`config.mk`:
```
export PLATFORM = asap7
export DESIGN_NAME = seg7_count_display_flat
export DESIGN_NICKNAME = d
export VERILOG_FILES = /design/src/rtl/seg7_pkg.sv /design/src/rtl/seg7_count_display_if.sv /design/src/rtl/bin2bcd_seq.sv /design/src/rtl/seg7_count_display.sv /design/src/flat_wrapper.sv
export SDC_FILE = /design/constraint.sdc
export NUM_CORES = 1
export LEC_CHECK = 0
export BUFFER_PORTS_ARGS = -buffer_cell BUFx2_ASAP7_75t_R
export CORE_UTILIZATION = 30
export CORNER = TC
export CTS_CLUSTER_DIAMETER = 5
export CTS_CLUSTER_SIZE = 30
export DETAILED_ROUTE_END_ITERATION = 16
export PLACE_DENSITY = 0.46
export SLEW_MARGIN = 20
export SYNTH_ARGS = -nofsm -noshare
export SYNTH_HDL_FRONTEND = slang
export SYNTH_HIERARCHICAL = 1
export SYNTH_MINIMUM_KEEP_SIZE = 0
export SYNTH_SLANG_ARGS = --single-unit
```
`constraint.sdc`:
```
# times in ps, capacitances in fF
create_clock -name clk -period 270 [get_ports clk]
set_input_delay 40.5 -clock clk [delete_from_list [all_inputs] [get_ports clk]]
set_output_delay 40.5 -clock clk [all_outputs]
set_load 5 [all_outputs]
```
`src/rtl/seg7_pkg.sv`:
```
// Shared constants for the 2-digit 7-segment count display: segment patterns,
// anode codes, converter state encodings and the digit encoder.
package seg7_pkg;

  localparam logic [6:0] SEG_BLANK = 7'h7F;
  localparam logic [6:0] SEG_DASH  = 7'b0111111;

  // gfedcba, active low, indexed by digit value
  localparam logic [0:9][6:0] SEG_DIGIT = {
    7'b1000000, 7'b1111001, 7'b0100100, 7'b0110000, 7'b0011001,
    7'b0010010, 7'b0000010, 7'b1111000, 7'b0000000, 7'b0010000
  };

  localparam logic [1:0] AN_ONES = 2'b10;
  localparam logic [1:0] AN_TENS = 2'b01;
  localparam logic [1:0] AN_OFF  = 2'b11;

  localparam logic [1:0] ST_IDLE = 2'd0;
  localparam logic [1:0] ST_CONV = 2'd1;
  localparam logic [1:0] ST_DONE = 2'd2;

  // Converter result; ovf marks a captured count above 99
  typedef struct packed {
    logic       ovf;
    logic [3:0] tens;
    logic [3:0] ones;
  } bcd_t;

  // Digit codes above 9 have no glyph and show as blank
  function automatic logic [6:0] seg_enc(input logic [3:0] d);
    if (d <= 4'd9) return SEG_DIGIT[d];
    else           return SEG_BLANK;
  endfunction

endpackage

```
`src/rtl/seg7_count_display_if.sv`:
```
// Counter-side inputs and display-side outputs of the count display stage.
interface seg7_count_display_if;
  logic [6:0] count;
  logic       roll;
  logic [6:0] seg;
  logic       dp;
  logic [1:0] an;
  logic       roll_led;
  logic [3:0] bcd_tens;
  logic [3:0] bcd_ones;
  logic       bcd_valid;

  modport master (output count, roll,
                  input  seg, dp, an, roll_led, bcd_tens, bcd_ones, bcd_valid);
  modport slave  (input  count, roll,
                  output seg, dp, an, roll_led, bcd_tens, bcd_ones, bcd_valid);
endinterface

```
`src/rtl/bin2bcd_seq.sv`:
```
// Sequential binary-to-BCD converter: repeated subtraction of 10, one step per
// cycle. Results change only in DONE so the display never sees partial values.
module bin2bcd_seq
  import seg7_pkg::*;
(
  input  logic       clk,
  input  logic       rst,
  input  logic [6:0] count_i,
  output bcd_t       res_o,
  output logic       valid_o
);

  logic [1:0] state_q;
  logic [6:0] last_q;
  logic [6:0] work_q;
  logic [3:0] acc_q;
  logic       ovf_q;
  bcd_t       res_q;
  logic       valid_q;

  // Converter FSM; last_q resets to 7F so the first post-reset cycle converts
  always_ff @(posedge clk or posedge rst) begin
    if (rst) begin
      state_q <= ST_IDLE;
      last_q  <= 7'h7F;
      work_q  <= '0;
      acc_q   <= '0;
      ovf_q   <= 1'b0;
      res_q   <= '0;
      valid_q <= 1'b0;
    end else begin
      case (state_q)
        ST_IDLE: begin
          if (count_i != last_q) begin
            last_q  <= count_i;
            work_q  <= count_i;
            acc_q   <= '0;
            valid_q <= 1'b0;
            state_q <= ST_CONV;
          end
        end
        ST_CONV: begin
          // work only shrinks, so >99 can only be true on the first step
          if (work_q > 7'd99) begin
            ovf_q   <= 1'b1;
            state_q <= ST_DONE;
          end else if (work_q >= 7'd10) begin
            work_q <= work_q - 7'd10;
            acc_q  <= acc_q + 4'd1;
          end else begin
            ovf_q   <= 1'b0;
            state_q <= ST_DONE;
          end
        end
        ST_DONE: begin
          res_q.ovf  <= ovf_q;
          res_q.tens <= ovf_q ? 4'hF : acc_q;
          res_q.ones <= ovf_q ? 4'hF : work_q[3:0];
          valid_q    <= 1'b1;
          state_q    <= ST_IDLE;
        end
        default: state_q <= ST_IDLE;
      endcase
    end
  end

  assign res_o   = res_q;
  assign valid_o = valid_q;

endmodule

```
`src/rtl/seg7_count_display.sv`:
```
// Display stage for the 0-99 counter: BCD conversion, 2-digit multiplexed
// common-anode scan, and a stretched rollover LED.
module seg7_count_display
  import seg7_pkg::*;
#(
  parameter int REFRESH_DIV = 50000,
  parameter int ROLL_HOLD   = 25000000,
  parameter int BLANK_LZ    = 1
) (
  input  logic                 clk,
  input  logic                 rst,
  seg7_count_display_if.slave  bus
);

  localparam int RW = (REFRESH_DIV > 1) ? $clog2(REFRESH_DIV) : 1;
  localparam int HW = (ROLL_HOLD > 1) ? $clog2(ROLL_HOLD) : 1;
  localparam logic [RW-1:0] REF_LAST = RW'(REFRESH_DIV - 1);
  localparam logic [HW-1:0] HOLD_TOP = HW'(ROLL_HOLD - 1);

  bcd_t res;
  logic valid;

  bin2bcd_seq u_conv (
    .clk     (clk),
    .rst     (rst),
    .count_i (bus.count),
    .res_o   (res),
    .valid_o (valid)
  );

  logic [RW-1:0] ref_q;
  logic          sel_q;     // 0 = ones slot, 1 = tens slot
  logic          shown_q;   // a conversion has finished since reset
  logic          show;
  logic [6:0]    seg_q, seg_d;
  logic [1:0]    an_q, an_d;
  logic          roll_q, led_q;
  logic [HW-1:0] hold_q;

  // Converter outputs only move in DONE, so holding onto them after the first
  // valid keeps old digits on screen while a new conversion runs
  assign show = shown_q | valid;

  // Pick the glyph for the active slot
  always_comb begin
    seg_d = SEG_BLANK;
    an_d  = sel_q ? AN_TENS : AN_ONES;
    if (show) begin
      if (res.ovf)                                    seg_d = SEG_DASH;
      else if (!sel_q)                                seg_d = seg_enc(res.ones);
      else if (BLANK_LZ != 0 && res.tens == 4'd0)     seg_d = SEG_BLANK;
      else                                            seg_d = seg_enc(res.tens);
    end
  end

  // Refresh divider, slot toggle, and registered seg/an pair
  always_ff @(posedge clk or posedge rst) begin
    if (rst) begin
      ref_q   <= '0;
      sel_q   <= 1'b0;
      shown_q <= 1'b0;
      seg_q   <= SEG_BLANK;
      an_q    <= AN_OFF;
    end else begin
      if (ref_q == REF_LAST) begin
        ref_q <= '0;
        sel_q <= ~sel_q;
      end else begin
        ref_q <= ref_q + 1'b1;
      end
      shown_q <= show;
      seg_q   <= seg_d;
      an_q    <= an_d;
    end
  end

  // Rollover stretcher: each rising edge of roll (re)loads the full hold time
  always_ff @(posedge clk or posedge rst) begin
    if (rst) begin
      roll_q <= 1'b0;
      led_q  <= 1'b0;
      hold_q <= '0;
    end else begin
      roll_q <= bus.roll;
      if (bus.roll && !roll_q) begin
        hold_q <= HOLD_TOP;
        led_q  <= 1'b1;
      end else if (led_q) begin
        if (hold_q == '0) led_q  <= 1'b0;
        else              hold_q <= hold_q - 1'b1;
      end
    end
  end

  assign bus.seg       = seg_q;
  assign bus.dp        = 1'b1;
  assign bus.an        = an_q;
  assign bus.roll_led  = led_q;
  assign bus.bcd_tens  = res.tens;
  assign bus.bcd_ones  = res.ones;
  assign bus.bcd_valid = valid;

endmodule

```
`src/flat_wrapper.sv`:
```
// flat-port wrapper written by rule: the top's interface ports become plain ports
module seg7_count_display_flat import seg7_pkg::*;
#(
  parameter int REFRESH_DIV = 50000,
  parameter int ROLL_HOLD   = 25000000,
  parameter int BLANK_LZ    = 1
)
  (clk, rst, bus_count, bus_roll, bus_seg, bus_dp, bus_an, bus_roll_led, bus_bcd_tens, bus_bcd_ones, bus_bcd_valid);
  seg7_count_display_if bus_i ();
  input  logic clk;
  input  logic rst;
  input wire logic [$bits(bus_i.count)-1:0] bus_count;
  input wire logic [$bits(bus_i.roll)-1:0] bus_roll;
  output wire logic [$bits(bus_i.seg)-1:0] bus_seg;
  output wire logic [$bits(bus_i.dp)-1:0] bus_dp;
  output wire logic [$bits(bus_i.an)-1:0] bus_an;
  output wire logic [$bits(bus_i.roll_led)-1:0] bus_roll_led;
  output wire logic [$bits(bus_i.bcd_tens)-1:0] bus_bcd_tens;
  output wire logic [$bits(bus_i.bcd_ones)-1:0] bus_bcd_ones;
  output wire logic [$bits(bus_i.bcd_valid)-1:0] bus_bcd_valid;
  assign bus_i.count = bus_count;
  assign bus_i.roll = bus_roll;
  assign bus_seg = bus_i.seg;
  assign bus_dp = bus_i.dp;
  assign bus_an = bus_i.an;
  assign bus_roll_led = bus_i.roll_led;
  assign bus_bcd_tens = bus_i.bcd_tens;
  assign bus_bcd_ones = bus_i.bcd_ones;
  assign bus_bcd_valid = bus_i.bcd_valid;
  seg7_count_display #(.REFRESH_DIV(REFRESH_DIV), .ROLL_HOLD(ROLL_HOLD), .BLANK_LZ(BLANK_LZ)) u_core (.clk(clk), .rst(rst), .bus(bus_i));
endmodule
```
==> results of run 1 <==
[area by class of cell]
cell class	instances	area [um2]	area share, %
multi-input cells	306	33.9	38.0
tie cells	86	3.76	4.21
well taps	112	3.27	3.66
repair buffers	132	11.4	12.8
flip-flops and latches	85	32.2	36.1
inverters	64	2.86	3.20
clock inverters	4	0.350	0.392
clock buffers	12	1.47	1.65
[power by group]
part / total (mW) / switching (mW) / internal (mW)
Combinational: 0.671 / 0.362 / 0.309
Sequential: 0.484 / 0.0688 / 0.415
Clock: 0.246 / 0.138 / 0.108
Total: 1.40 / 0.569 / 0.832
[final timing paths]
path | startpoint | end | slack [ps] | cells after the start
worst min register to register | u_core/u_conv/res_o[4]$_DFFE_PP0P_ | u_core/u_conv/res_o[4]$_DFFE_PP0P_ | 57 | 1
max in group asynchronous | rst | u_core/u_conv/res_o[6]$_DFFE_PP0P_ | 156 | 4
worst max register to register | u_core/u_conv/last_q[3]$_DFFE_PP1P_ | u_core/u_conv/work_q[2]$_DFFE_PP0P_ | -4 | 6
worst max-delay path | u_core/u_conv/last_q[3]$_DFFE_PP1P_ | u_core/u_conv/work_q[2]$_DFFE_PP0P_ | -4 | 6
min in group clk | bus_roll | u_core/roll_q$_DFF_PP0_ | 10 | 3
worst min-delay path | rst | u_core/ref_q[12]$_DFF_PP0_ | 2 | 3
[sequential cells by signal (all words and copies together), names as in the netlist, 4 cells and up]
name and cells:
u_core/ref_q 16, u_core/u_conv/acc_q 4, u_core/u_conv/work_q 7, u_core/bus.seg 7, u_core/hold_q 25, u_core/u_conv/res_o 9
u_core/u_conv/last_q 7
[layer usage]
metal | share of wire (%) | routed length, um | global-route usage, %
M7 | 0 | 0 | 0
M6 | 0 | 0 | 0
M5 | 1.9 | 27 | 1.36
M4 | 4.8 | 66 | 1.69
M3 | 51 | 706 | 12.0
M2 | 42 | 584 | 13.1
[cells by family (layout without fill, tap and decap cells)]
logic type | count (synthesis) | after routing | share of synthesized area, %
buf+inv | 85 | 212 | 6.91
simple gates | 162 | 162 | 22.4
other cells | 2 | 86 | 0.125
flops | 85 | 85 | 46.1
compound gates | 119 | 121 | 19.1
xor+xnor | 23 | 23 | 5.32
[placed cells by master, fill, tap and decap left out, drive strengths merged]
cell and instances:
BUF 144, TIEHI 86, DFFASRHQN 85, INV 68, AO21 39, AND3 32, NAND2 30, OR3 24
OAI21 23, AND2 20, AOI21 18, OA21 14, XNOR2 14, AND4 13, OR4 12, XOR2 9
NOR2 9, AO32 8, OR2 8, AND5 6, AOI22 5, NAND3 5, AO221 4, OR5 3
AO211 2, OA31 2, OA211 2, AOI211 1, OA33 1, OAI22 1, AO22 1
[tightest hold or removal path, delay by kind of cell]
family | cells | cell delay (ps)
buffers and inverters | 3 | 61
[timing repair]
item                                    CTS  global route
hold buffers                              6             0
endpoints found under the hold margin    16             0
setup buffers                            11             8
gates resized for setup                   4             9
pin swaps                                 9            15
cloned                                    1             1
endpoints found under the setup margin   25            22
[Yosys cell counts (all sizes together)]
cell type	n	area share, %
AND2	20	2.5
NAND3	5	1.1
AOI21	17	2.8
AND3	32	4.0
XNOR2	14	3.3
OA31	2	0.63
OR3	24	3.0
AOI211	1	0.25
AOI22	5	1.0
DFFASRHQN	85	46
BUF	21	2.9
AO22	1	0.19
AO221	4	0.83
AND4	13	2.0
AO211	1	0.33
OR2	8	1.0
XOR2	9	2.1
OR4	12	1.8
NAND2	30	3.8
NOR2	9	1.1
INV	64	4.0
OR5	3	0.50
OA33	1	0.21
AO32	8	1.3
OAI21	23	3.8
AND5	6	1.5
OA211	2	0.33
OAI22	1	0.21
OA21	14	2.0
AO21	39	5.0
TIEHI	2	0.13
[metrics by stage]
stage / worst slack (ps) / instance area, um2
3_3_place_gp: -6.74 / 84.1
2_1_floorplan: -11.4 / 73.7
4_1_cts: -6.54 / 87.8
6_report: -4.45 / 89.3
5_1_grt: -12.6 / 89.3
3_5_place_dp: -8.91 / 84.1
==> impl_metrics.xml, run 1 <==
<?xml version="1.0" encoding="UTF-8"?>
<metrics>
  <group name="setup_path">
    <metric name="cp_max_fo" unit="">9</metric>
    <metric name="worstPathCellList" unit="">XNOR2x2, OR4x1, OAI21x1, BUFx6f, AO32x1, AO21x2</metric>
    <metric name="worst-path-buf-inv" unit="">1</metric>
    <metric name="cpPeakStageDelay" unit="ps">66</metric>
    <metric name="crit_path_top_delay_cell" unit="">DFFASRHQNx1_ASAP7_75t_R</metric>
    <metric name="required" unit="ps">319</metric>
    <metric name="timing.critical_path.max_delay_family" unit="">compound AO/OA/AOI/OAI gates</metric>
    <metric name="cp-start-kind" unit="">register</metric>
    <metric name="path_class" unit="">reg2reg</metric>
    <metric name="cp_data_arrival_time" unit="ps">324</metric>
    <metric name="cp-end-kind" unit="">register</metric>
  </group>
  <group name="run">
    <metric name="cap_violations" unit="">0</metric>
  </group>
  <group name="die">
    <metric name="die_w" unit="um">17.3</metric>
    <metric name="core_box_area" unit="um2">230</metric>
    <metric name="ioPinCount" unit="">30</metric>
    <metric name="die_height" unit="um">17.3</metric>
    <metric name="die-area" unit="um2">298</metric>
    <metric name="start_util" unit="%">30.4</metric>
    <metric name="placement_rows" unit="">56</metric>
  </group>
  <group name="cells_and_area">
    <metric name="final_core_util" unit="%">38.8</metric>
    <metric name="syn_to_final_growth" unit="%">27.7</metric>
    <metric name="design.final.nets" unit="">694</metric>
    <metric name="diodes" unit="">0</metric>
    <metric name="post_layout_cell_count" unit="">801</metric>
    <metric name="drive_gt1_share" unit="%">35.4</metric>
    <metric name="fillerInstances" unit="">1164</metric>
  </group>
  <group name="worst_hold_path">
    <metric name="hold_path_class" unit="">in2async</metric>
  </group>
  <group name="detailed_routing">
    <metric name="vias" unit="">5065</metric>
    <metric name="drt_iter0_drc" unit="">102</metric>
    <metric name="drt_first_pass_iters" unit="">4</metric>
    <metric name="detail_route.vias_per_cell" unit="">6.32</metric>
    <metric name="ant_nets" unit="">0</metric>
    <metric name="post-route-drc-count" unit="">0</metric>
    <metric name="avgRoutedWirePerCell" unit="um">1.73</metric>
    <metric name="total_wirelength_of_the_detailed_routed_design" unit="um">1390</metric>
  </group>
  <group name="logic_synthesis">
    <metric name="synth_sequential_area_ratio" unit="%">46.1</metric>
    <metric name="mappedNetlistArea" unit="um2">69.9</metric>
    <metric name="synthesis.yosys.warnings" unit="">34</metric>
    <metric name="syn_avg_cell_area" unit="um2">0.147</metric>
    <metric name="yosys_register_bits" unit="">85</metric>
    <metric name="post_synth_inst_count" unit="">476</metric>
    <metric name="synth.lib_cells_used.distinct" unit="">41</metric>
  </group>
  <group name="global_routing">
    <metric name="first_global_vias" unit="">4766</metric>
    <metric name="grt.overflow.total" unit="">0</metric>
    <metric name="globalRouteTotalUtil" unit="%">5.77</metric>
    <metric name="grt_pass1_wl" unit="um">2270</metric>
    <metric name="grt_start_max_net_pins" unit="">18</metric>
  </group>
  <group name="sta">
    <metric name="final_setup_violations" unit="">3</metric>
    <metric name="final.setup.tns" unit="ps">-8.56</metric>
    <metric name="final_min_period_over_clock_period" unit="%">102</metric>
    <metric name="timing.final.ws_setup" unit="ps">-4.45</metric>
    <metric name="post_route_hold_slack" unit="ps">2.19</metric>
    <metric name="final_hold_viol_count" unit="">0</metric>
    <metric name="tightest_slew" unit="ps">157</metric>
    <metric name="timing.clock.skew" unit="ps">5.49</metric>
    <metric name="clock.fmax" unit="GHz">3.64</metric>
    <metric name="final-max-slew-violation-count" unit="">0</metric>
    <metric name="layout_min_cycle_time" unit="ps">274</metric>
    <metric name="timing.max_slew.rel_slack" unit="%">50.9</metric>
    <metric name="grt_setup_unrepaired" unit="">yes</metric>
  </group>
  <group name="power">
    <metric name="power_density" unit="nW/um2">15700</metric>
    <metric name="finalPower" unit="mW">1.40</metric>
    <metric name="leakage" unit="nW">75.5</metric>
    <metric name="max-vdd-ir-drop" unit="mV">4.52</metric>
  </group>
  <group name="place">
    <metric name="detailed_place_hpwl" unit="um">1020</metric>
    <metric name="globalplace.congestion" unit="">0.545</metric>
    <metric name="io_buffers" unit="">28</metric>
    <metric name="placed_cells_incl_taps" unit="">758</metric>
  </group>
  <group name="clock_tree">
    <metric name="max-clock-path-buffers" unit="">2</metric>
    <metric name="cts-buffers-inserted" unit="">9</metric>
    <metric name="clock_sink_count" unit="">85</metric>
    <metric name="clock_latency" unit="ps">68</metric>
    <metric name="clk_root_buffer_cell" unit="">BUFx4_ASAP7_75t_R</metric>
    <metric name="worst_setup_hold_path_clk_slew" unit="ps">30</metric>
    <metric name="cts_tree" unit="">built</metric>
    <metric name="h_tree_depth" unit="">3</metric>
  </group>
  <group name="status">
    <metric name="failed_checks" unit="">negative setup slack</metric>
    <metric name="status" unit="">finished, violations left</metric>
  </group>
</metrics>
Power figures use the tool's default switching activity.
==> inputs of run 2 (changes only) <==
Settings changed: GPL_TIMING_DRIVEN set to 0.
Clock period 270 ps to 240 ps, I/O delays scaled along.
==> impl_metrics.xml, run 2 (synthesized netlist as in run 1, its figures left out) <==
<?xml version="1.0" encoding="UTF-8"?>
<metrics>
  <group name="status">
    <metric name="status" unit="">finished, violations left</metric>
    <metric name="failed_checks" unit="">negative setup slack</metric>
  </group>
  <group name="power">
    <metric name="power_density" unit="nW/um2">19000</metric>
    <metric name="max-vdd-ir-drop" unit="mV">4.92</metric>
    <metric name="comb_power_share" unit="%">54.6</metric>
    <metric name="pwr-share-seq" unit="%">30.1</metric>
    <metric name="net-switching-power" unit="mW">0.689</metric>
    <metric name="sw_frac_of_total" unit="%">38.7</metric>
    <metric name="leakage" unit="nW">84.2</metric>
    <metric name="finalPower" unit="mW">1.78</metric>
    <metric name="relative_contribution_of_the_clock_network_to_total_power" unit="%">15.3</metric>
    <metric name="internal_power" unit="mW">1.09</metric>
  </group>
  <group name="clock_tree">
    <metric name="cts_tree" unit="">built</metric>
    <metric name="worst_setup_hold_path_clk_slew" unit="ps">27</metric>
    <metric name="max-clock-path-buffers" unit="">2</metric>
    <metric name="clock_sink_count" unit="">85</metric>
    <metric name="cts-buffers-inserted" unit="">9</metric>
    <metric name="clk_root_buffer_cell" unit="">BUFx4_ASAP7_75t_R</metric>
    <metric name="h_tree_depth" unit="">3</metric>
    <metric name="clock_latency" unit="ps">65</metric>
  </group>
  <group name="cells_and_area">
    <metric name="most-common-layout-cells" unit="">93 x BUFx3_ASAP7_75t_R, 86 x TIEHIx1_ASAP7_75t_R, 85 x DFFASRHQNx1_ASAP7_75t_R</metric>
    <metric name="multi_input_gate_area_in_the_final_layout" unit="um2">33.9</metric>
    <metric name="fin_area" unit="um2">93.9</metric>
    <metric name="register_area" unit="um2">32.2</metric>
    <metric name="final_core_util" unit="%">40.8</metric>
    <metric name="largest_reg_flops" unit="">25</metric>
    <metric name="mostFrequentLayoutCell" unit="">BUFx3_ASAP7_75t_R</metric>
    <metric name="top_register_by_number_of_flip_flops" unit="">u_core/hold_q</metric>
    <metric name="syn_to_final_growth" unit="%">34.4</metric>
    <metric name="diodes" unit="">0</metric>
    <metric name="fillerInstances" unit="">1180</metric>
    <metric name="drive_gt1_share" unit="%">40.4</metric>
    <metric name="design.final.nets" unit="">725</metric>
  </group>
  <group name="global_routing">
    <metric name="first_global_vias" unit="">4800</metric>
    <metric name="globalRouteTotalUtil" unit="%">5.93</metric>
    <metric name="grt_pass1_wl" unit="um">2320</metric>
    <metric name="grt.overflow.total" unit="">0</metric>
    <metric name="grt_start_max_net_pins" unit="">32</metric>
  </group>
  <group name="sta">
    <metric name="final_min_period_over_clock_period" unit="%">115</metric>
    <metric name="final-max-slew-violation-count" unit="">0</metric>
    <metric name="layout_min_cycle_time" unit="ps">275</metric>
    <metric name="tightest_slew" unit="ps">151</metric>
    <metric name="final_setup_violations" unit="">50</metric>
    <metric name="clock.fmax" unit="GHz">3.64</metric>
    <metric name="timing.final.ws_setup" unit="ps">-35.1</metric>
    <metric name="timing.max_slew.rel_slack" unit="%">52.9</metric>
    <metric name="timing.clock.skew" unit="ps">4.17</metric>
    <metric name="grt_setup_unrepaired" unit="">yes</metric>
    <metric name="final_hold_viol_count" unit="">0</metric>
  </group>
  <group name="detailed_routing">
    <metric name="detail_route.vias_per_cell" unit="">6.16</metric>
    <metric name="vias" unit="">5129</metric>
    <metric name="ant_nets" unit="">0</metric>
    <metric name="top_signal_layer_used" unit="">M5</metric>
    <metric name="drt_iter0_drc" unit="">90</metric>
    <metric name="routed-wl-m4" unit="um">49</metric>
    <metric name="total_wirelength_of_the_detailed_routed_design" unit="um">1450</metric>
    <metric name="m2_length" unit="um">618</metric>
    <metric name="detailroute.wirelength.m3" unit="um">744</metric>
    <metric name="post-route-drc-count" unit="">0</metric>
    <metric name="avgRoutedWirePerCell" unit="um">1.74</metric>
    <metric name="drt_first_pass_iters" unit="">4</metric>
  </group>
  <group name="setup_path">
    <metric name="rr_worst_depth" unit="">7</metric>
    <metric name="crit_path_top_delay_cell" unit="">DFFASRHQNx1_ASAP7_75t_R</metric>
    <metric name="cp_data_arrival_time" unit="ps">323</metric>
    <metric name="cpPeakStageDelay" unit="ps">72</metric>
    <metric name="cp_max_fo" unit="">4</metric>
    <metric name="cp-start-kind" unit="">register</metric>
    <metric name="path_class" unit="">reg2reg</metric>
    <metric name="required" unit="ps">288</metric>
    <metric name="worstPathCellList" unit="">AND4x2, AND5x2, AO21x1, BUFx6f, BUFx6f, OR3x1, AO21x1</metric>
    <metric name="cp-end-kind" unit="">register</metric>
  </group>
  <group name="die">
    <metric name="core_box_area" unit="um2">230</metric>
    <metric name="die-area" unit="um2">298</metric>
    <metric name="start_util" unit="%">30.4</metric>
    <metric name="ioPinCount" unit="">30</metric>
    <metric name="die_height" unit="um">17.3</metric>
    <metric name="placement_rows" unit="">56</metric>
    <metric name="die_w" unit="um">17.3</metric>
  </group>
  <group name="place">
    <metric name="globalplace.congestion" unit="">0.551</metric>
    <metric name="io_buffers" unit="">28</metric>
    <metric name="detailed_place_hpwl" unit="um">955</metric>
    <metric name="placement.cell_area" unit="um2">80.5</metric>
  </group>
  <group name="worst_hold_path">
    <metric name="hold_path_class" unit="">in2reg</metric>
    <metric name="hold_depth" unit="">3</metric>
  </group>
  <group name="run">
    <metric name="cap_violations" unit="">0</metric>
  </group>
</metrics>
==> run 2: power groups by stage <==
stage | clock, mW | combinational, mW | sequential [mW]
finish | 0.273 | 0.972 | 0.535
global route | 0.294 | 1.02 | 0.541
CTS | 0.281 | 0.932 | 0.535
detailed placement | 0 | 0.733 | 0.562
global placement | 0 | 0.726 | 0.560
floorplan | 0 | 0.634 | 0.551
==> run 2: layout make-up <==
class	count	share of cell area (%)
multi-input combinational	304	36.1
sequential	85	34.3
timing repair buffer	148	14.6
tie	86	4.01
tap	112	3.48
inverter	64	3.21
buffer	17	2.27
clock buffer	12	1.57
clock inverter	4	0.373
==> run 2: timing repair <==
| action | in CTS | in global routing |
|---|---|---|
| gates resized for setup | 22 | 14 |
| hold buffers | 10 | 0 |
| cloned | 3 | 0 |
| setup endpoints to repair | 58 | 57 |
| pin swaps | 44 | 27 |
| hold endpoints to repair | 29 | 0 |
| setup buffers | 78 | 27 |
==> run 2: final timing paths <==
check,to,from,slack (ps)
setup / recovery,u_core/hold_q[3]$_DFFE_PP0P_,u_core/hold_q[9]$_DFFE_PP0P_,-35
hold / removal,u_core/roll_q$_DFF_PP0_,bus_roll,5
setup reg to reg,u_core/hold_q[3]$_DFFE_PP0P_,u_core/hold_q[9]$_DFFE_PP0P_,-35
hold reg to reg,u_core/bus.an[1]$_DFF_PP1_,u_core/sel_q$_DFFE_PP0P_,47
max in group asynchronous,u_core/bus.seg[3]$_DFF_PP1_,rst,114
min in group asynchronous,u_core/hold_q[4]$_DFFE_PP0P_,rst,6
==> run 2: stage by stage <==
stage | hold WS [ps] | cells | setup TNS (ps) | setup WS [ps]
2_1_floorplan | 25.6 | 560 | -1030 | -41.3
3_3_place_gp | 44.1 | 700 | -1917 | -59.0
3_5_place_dp | 44.6 | 702 | -1984 | -60.1
4_1_cts | 1.42 | 808 | -1038 | -38.9
5_1_grt | 0.178 | 832 | -1375 | -44.5
6_report | 5.08 | 832 | -981 | -35.1
==> run 2: critical path: cells and delay by family, from the launching register on <==
family,cells,cell delay [ps]
AOI/OAI and AO/OA,2,45
DFF,1,72
buffers and inverters,2,38
and+or+nand+nor,3,100
==> run 2: routing by layer <==
metal,vias up,GRT usage [%]
M1,2028,-
M2,2932,13.7
M3,134,12.2
M4,35,1.17
M5,0,1.90
M6,0,0
M7,-,0
==> inputs of run 3 (changes only) <==
Settings changed: CORE_MARGIN set to 3.
==> impl_metrics.xml, run 3 (synthesized netlist as in run 1, its figures left out) <==
<?xml version="1.0" encoding="UTF-8"?>
<metrics>
  <group name="clock_tree">
    <metric name="clock_sink_count" unit="">85</metric>
    <metric name="clock_latency" unit="ps">67</metric>
    <metric name="cts-buffers-inserted" unit="">9</metric>
    <metric name="worst_setup_hold_path_clk_slew" unit="ps">30</metric>
    <metric name="cts_tree" unit="">built</metric>
    <metric name="h_tree_depth" unit="">3</metric>
    <metric name="max-clock-path-buffers" unit="">2</metric>
    <metric name="clk_root_buffer_cell" unit="">BUFx4_ASAP7_75t_R</metric>
  </group>
  <group name="sta">
    <metric name="timing.clock.skew" unit="ps">6.11</metric>
    <metric name="final_min_period_over_clock_period" unit="%">114</metric>
    <metric name="grt_setup_unrepaired" unit="">yes</metric>
    <metric name="final-max-slew-violation-count" unit="">0</metric>
    <metric name="tightest_slew" unit="ps">147</metric>
    <metric name="final_setup_violations" unit="">52</metric>
    <metric name="final.setup.tns" unit="ps">-1075</metric>
    <metric name="clock.fmax" unit="GHz">3.64</metric>
    <metric name="final_hold_viol_count" unit="">0</metric>
    <metric name="layout_min_cycle_time" unit="ps">274</metric>
    <metric name="timing.max_slew.rel_slack" unit="%">54.0</metric>
    <metric name="timing.final.ws_setup" unit="ps">-34.4</metric>
  </group>
  <group name="detailed_routing">
    <metric name="post-route-drc-count" unit="">0</metric>
    <metric name="ant_nets" unit="">0</metric>
    <metric name="vias" unit="">5090</metric>
    <metric name="total_wirelength_of_the_detailed_routed_design" unit="um">1540</metric>
    <metric name="detail_route.vias_per_cell" unit="">6.18</metric>
    <metric name="drt_first_pass_iters" unit="">4</metric>
    <metric name="drt_iter0_drc" unit="">99</metric>
    <metric name="avgRoutedWirePerCell" unit="um">1.87</metric>
  </group>
  <group name="setup_path">
    <metric name="cp-end-kind" unit="">register</metric>
    <metric name="cp-start-kind" unit="">register</metric>
    <metric name="required" unit="ps">288</metric>
    <metric name="cp_max_fo" unit="">5</metric>
    <metric name="worst_setup_path_startpoint" unit="">u_core/hold_q[3]$_DFFE_PP0P_</metric>
    <metric name="cp_data_arrival_time" unit="ps">322</metric>
    <metric name="path_class" unit="">reg2reg</metric>
    <metric name="timing.rr.start" unit="">u_core/hold_q[3]$_DFFE_PP0P_</metric>
  </group>
  <group name="cells_and_area">
    <metric name="fin_area" unit="um2">93.2</metric>
    <metric name="top_register_by_number_of_flip_flops" unit="">u_core/hold_q</metric>
    <metric name="final_core_util" unit="%">41.2</metric>
    <metric name="mostFrequentLayoutCell" unit="">TIEHIx1_ASAP7_75t_R</metric>
    <metric name="design.final.nets" unit="">718</metric>
    <metric name="diodes" unit="">0</metric>
    <metric name="syn_to_final_growth" unit="%">33.3</metric>
    <metric name="fillerInstances" unit="">1158</metric>
    <metric name="largest_reg_flops" unit="">25</metric>
    <metric name="most-common-layout-cells" unit="">86 x TIEHIx1_ASAP7_75t_R, 85 x DFFASRHQNx1_ASAP7_75t_R, 84 x BUFx3_ASAP7_75t_R</metric>
    <metric name="drive_gt1_share" unit="%">40.7</metric>
  </group>
  <group name="place">
    <metric name="placement.cell_area" unit="um2">80.4</metric>
    <metric name="detailed_place_hpwl" unit="um">1040</metric>
    <metric name="globalplace.congestion" unit="">0.533</metric>
    <metric name="io_buffers" unit="">28</metric>
  </group>
  <group name="power">
    <metric name="leakage" unit="nW">83.3</metric>
    <metric name="power_density" unit="nW/um2">19000</metric>
    <metric name="finalPower" unit="mW">1.77</metric>
    <metric name="max-vdd-ir-drop" unit="mV">5.19</metric>
  </group>
  <group name="status">
    <metric name="failed_checks" unit="">negative setup slack</metric>
    <metric name="status" unit="">finished, violations left</metric>
  </group>
  <group name="global_routing">
    <metric name="grt.overflow.total" unit="">0</metric>
    <metric name="grt_pass1_wl" unit="um">2410</metric>
    <metric name="grt_start_max_net_pins" unit="">32</metric>
    <metric name="first_global_vias" unit="">4717</metric>
    <metric name="globalRouteTotalUtil" unit="%">4.09</metric>
  </group>
  <group name="die">
    <metric name="die_height" unit="um">21.3</metric>
    <metric name="start_util" unit="%">30.9</metric>
    <metric name="ioPinCount" unit="">30</metric>
    <metric name="core_box_area" unit="um2">226</metric>
    <metric name="die_w" unit="um">21.3</metric>
    <metric name="die-area" unit="um2">452</metric>
    <metric name="placement_rows" unit="">55</metric>
  </group>
  <group name="worst_hold_path">
    <metric name="hold_path_class" unit="">in2async</metric>
  </group>
  <group name="run">
    <metric name="cap_violations" unit="">0</metric>
  </group>
</metrics>
[run 3: cell types whose count changed in the layout (fill, tap and decap cells not counted), sizes merged]
cell / change
BUF: -7
[run 3: cell type report]
cell class	instances	area (um2)	area share, %
Buffer	18	2.22	2.38
Clock inverter	4	0.365	0.391
Tap cell	110	3.21	3.44
Multi-Input combinational cell	304	33.9	36.4
Sequential cell	85	32.2	34.6
Timing Repair Buffer	140	13.1	14.0
Tie cell	86	3.76	4.04
Clock buffer	12	1.37	1.47
Inverter	64	3.03	3.26
[run 3: report_power, final]
part / switching [mW] / internal, mW / total, mW
Clock: 0.155 / 0.112 / 0.267
Combinational: 0.475 / 0.493 / 0.968
Sequential: 0.0693 / 0.467 / 0.536
[run 3: worst max-delay path, stage by stage, from the launching register on]
cell and delay, ps:
DFFASRHQNx1_ASAP7_75t_R 73, AND5x2_ASAP7_75t_R 50, BUFx4f_ASAP7_75t_R 25, NAND3x2_ASAP7_75t_R 13
AO211x2_ASAP7_75t_R 30, BUFx4f_ASAP7_75t_R 26, OAI21x1_ASAP7_75t_R 13, AND3x1_ASAP7_75t_R 25
[run 3: path summary, 6_finish.rpt]
| path | cells after the start | slack [ps] | to |
|---|---|---|---|
| worst max-delay path | 7 | -34 | u_core/hold_q[23]$_DFFE_PP0P_ |
| min in group clk | 4 | 10 | u_core/u_conv/last_q[0]$_DFFE_PP1P_ |
| max in group asynchronous | 5 | 104 | u_core/bus.seg[1]$_DFF_PP1_ |
| worst min-delay path | 3 | 10 | u_core/hold_q[0]$_DFFE_PP0P_ |
| worst min register to register | 0 | 44 | u_core/bus.an[1]$_DFF_PP1_ |
| worst max register to register | 7 | -34 | u_core/hold_q[23]$_DFFE_PP0P_ |
[run 3: per-stage QoR]
step	worst slack [ps]	std cells	hold slack, ps
6_report	-34.4	823	9.68
5_1_grt	-39.8	823	5.96
4_1_cts	-31.3	797	0.779
3_5_place_dp	-61.9	700	45.0
3_3_place_gp	-60.6	698	44.5
2_1_floorplan	-41.3	560	25.6
[run 3: per-layer routing]
| metal | global-route usage (%) | up-vias | wire, um | share of wire, % |
|---|---|---|---|---|
| M1 | - | 2014 | - | - |
| M2 | 8.64 | 2903 | 616 | 40 |
| M3 | 8.84 | 136 | 820 | 53 |
| M4 | 1.15 | 37 | 71 | 4.6 |
| M5 | 1.03 | 0 | 29 | 1.9 |
| M6 | 0 | 0 | 0 | 0 |
| M7 | 0 | - | 0 | 0 |
[run 3: timing repair]
item	CTS	global route
resized for setup	25	19
cloned	4	0
pin swaps	45	27
hold endpoints to repair	34	1
setup buffers	68	27
setup endpoints to repair	58	59
hold buffers	10	1
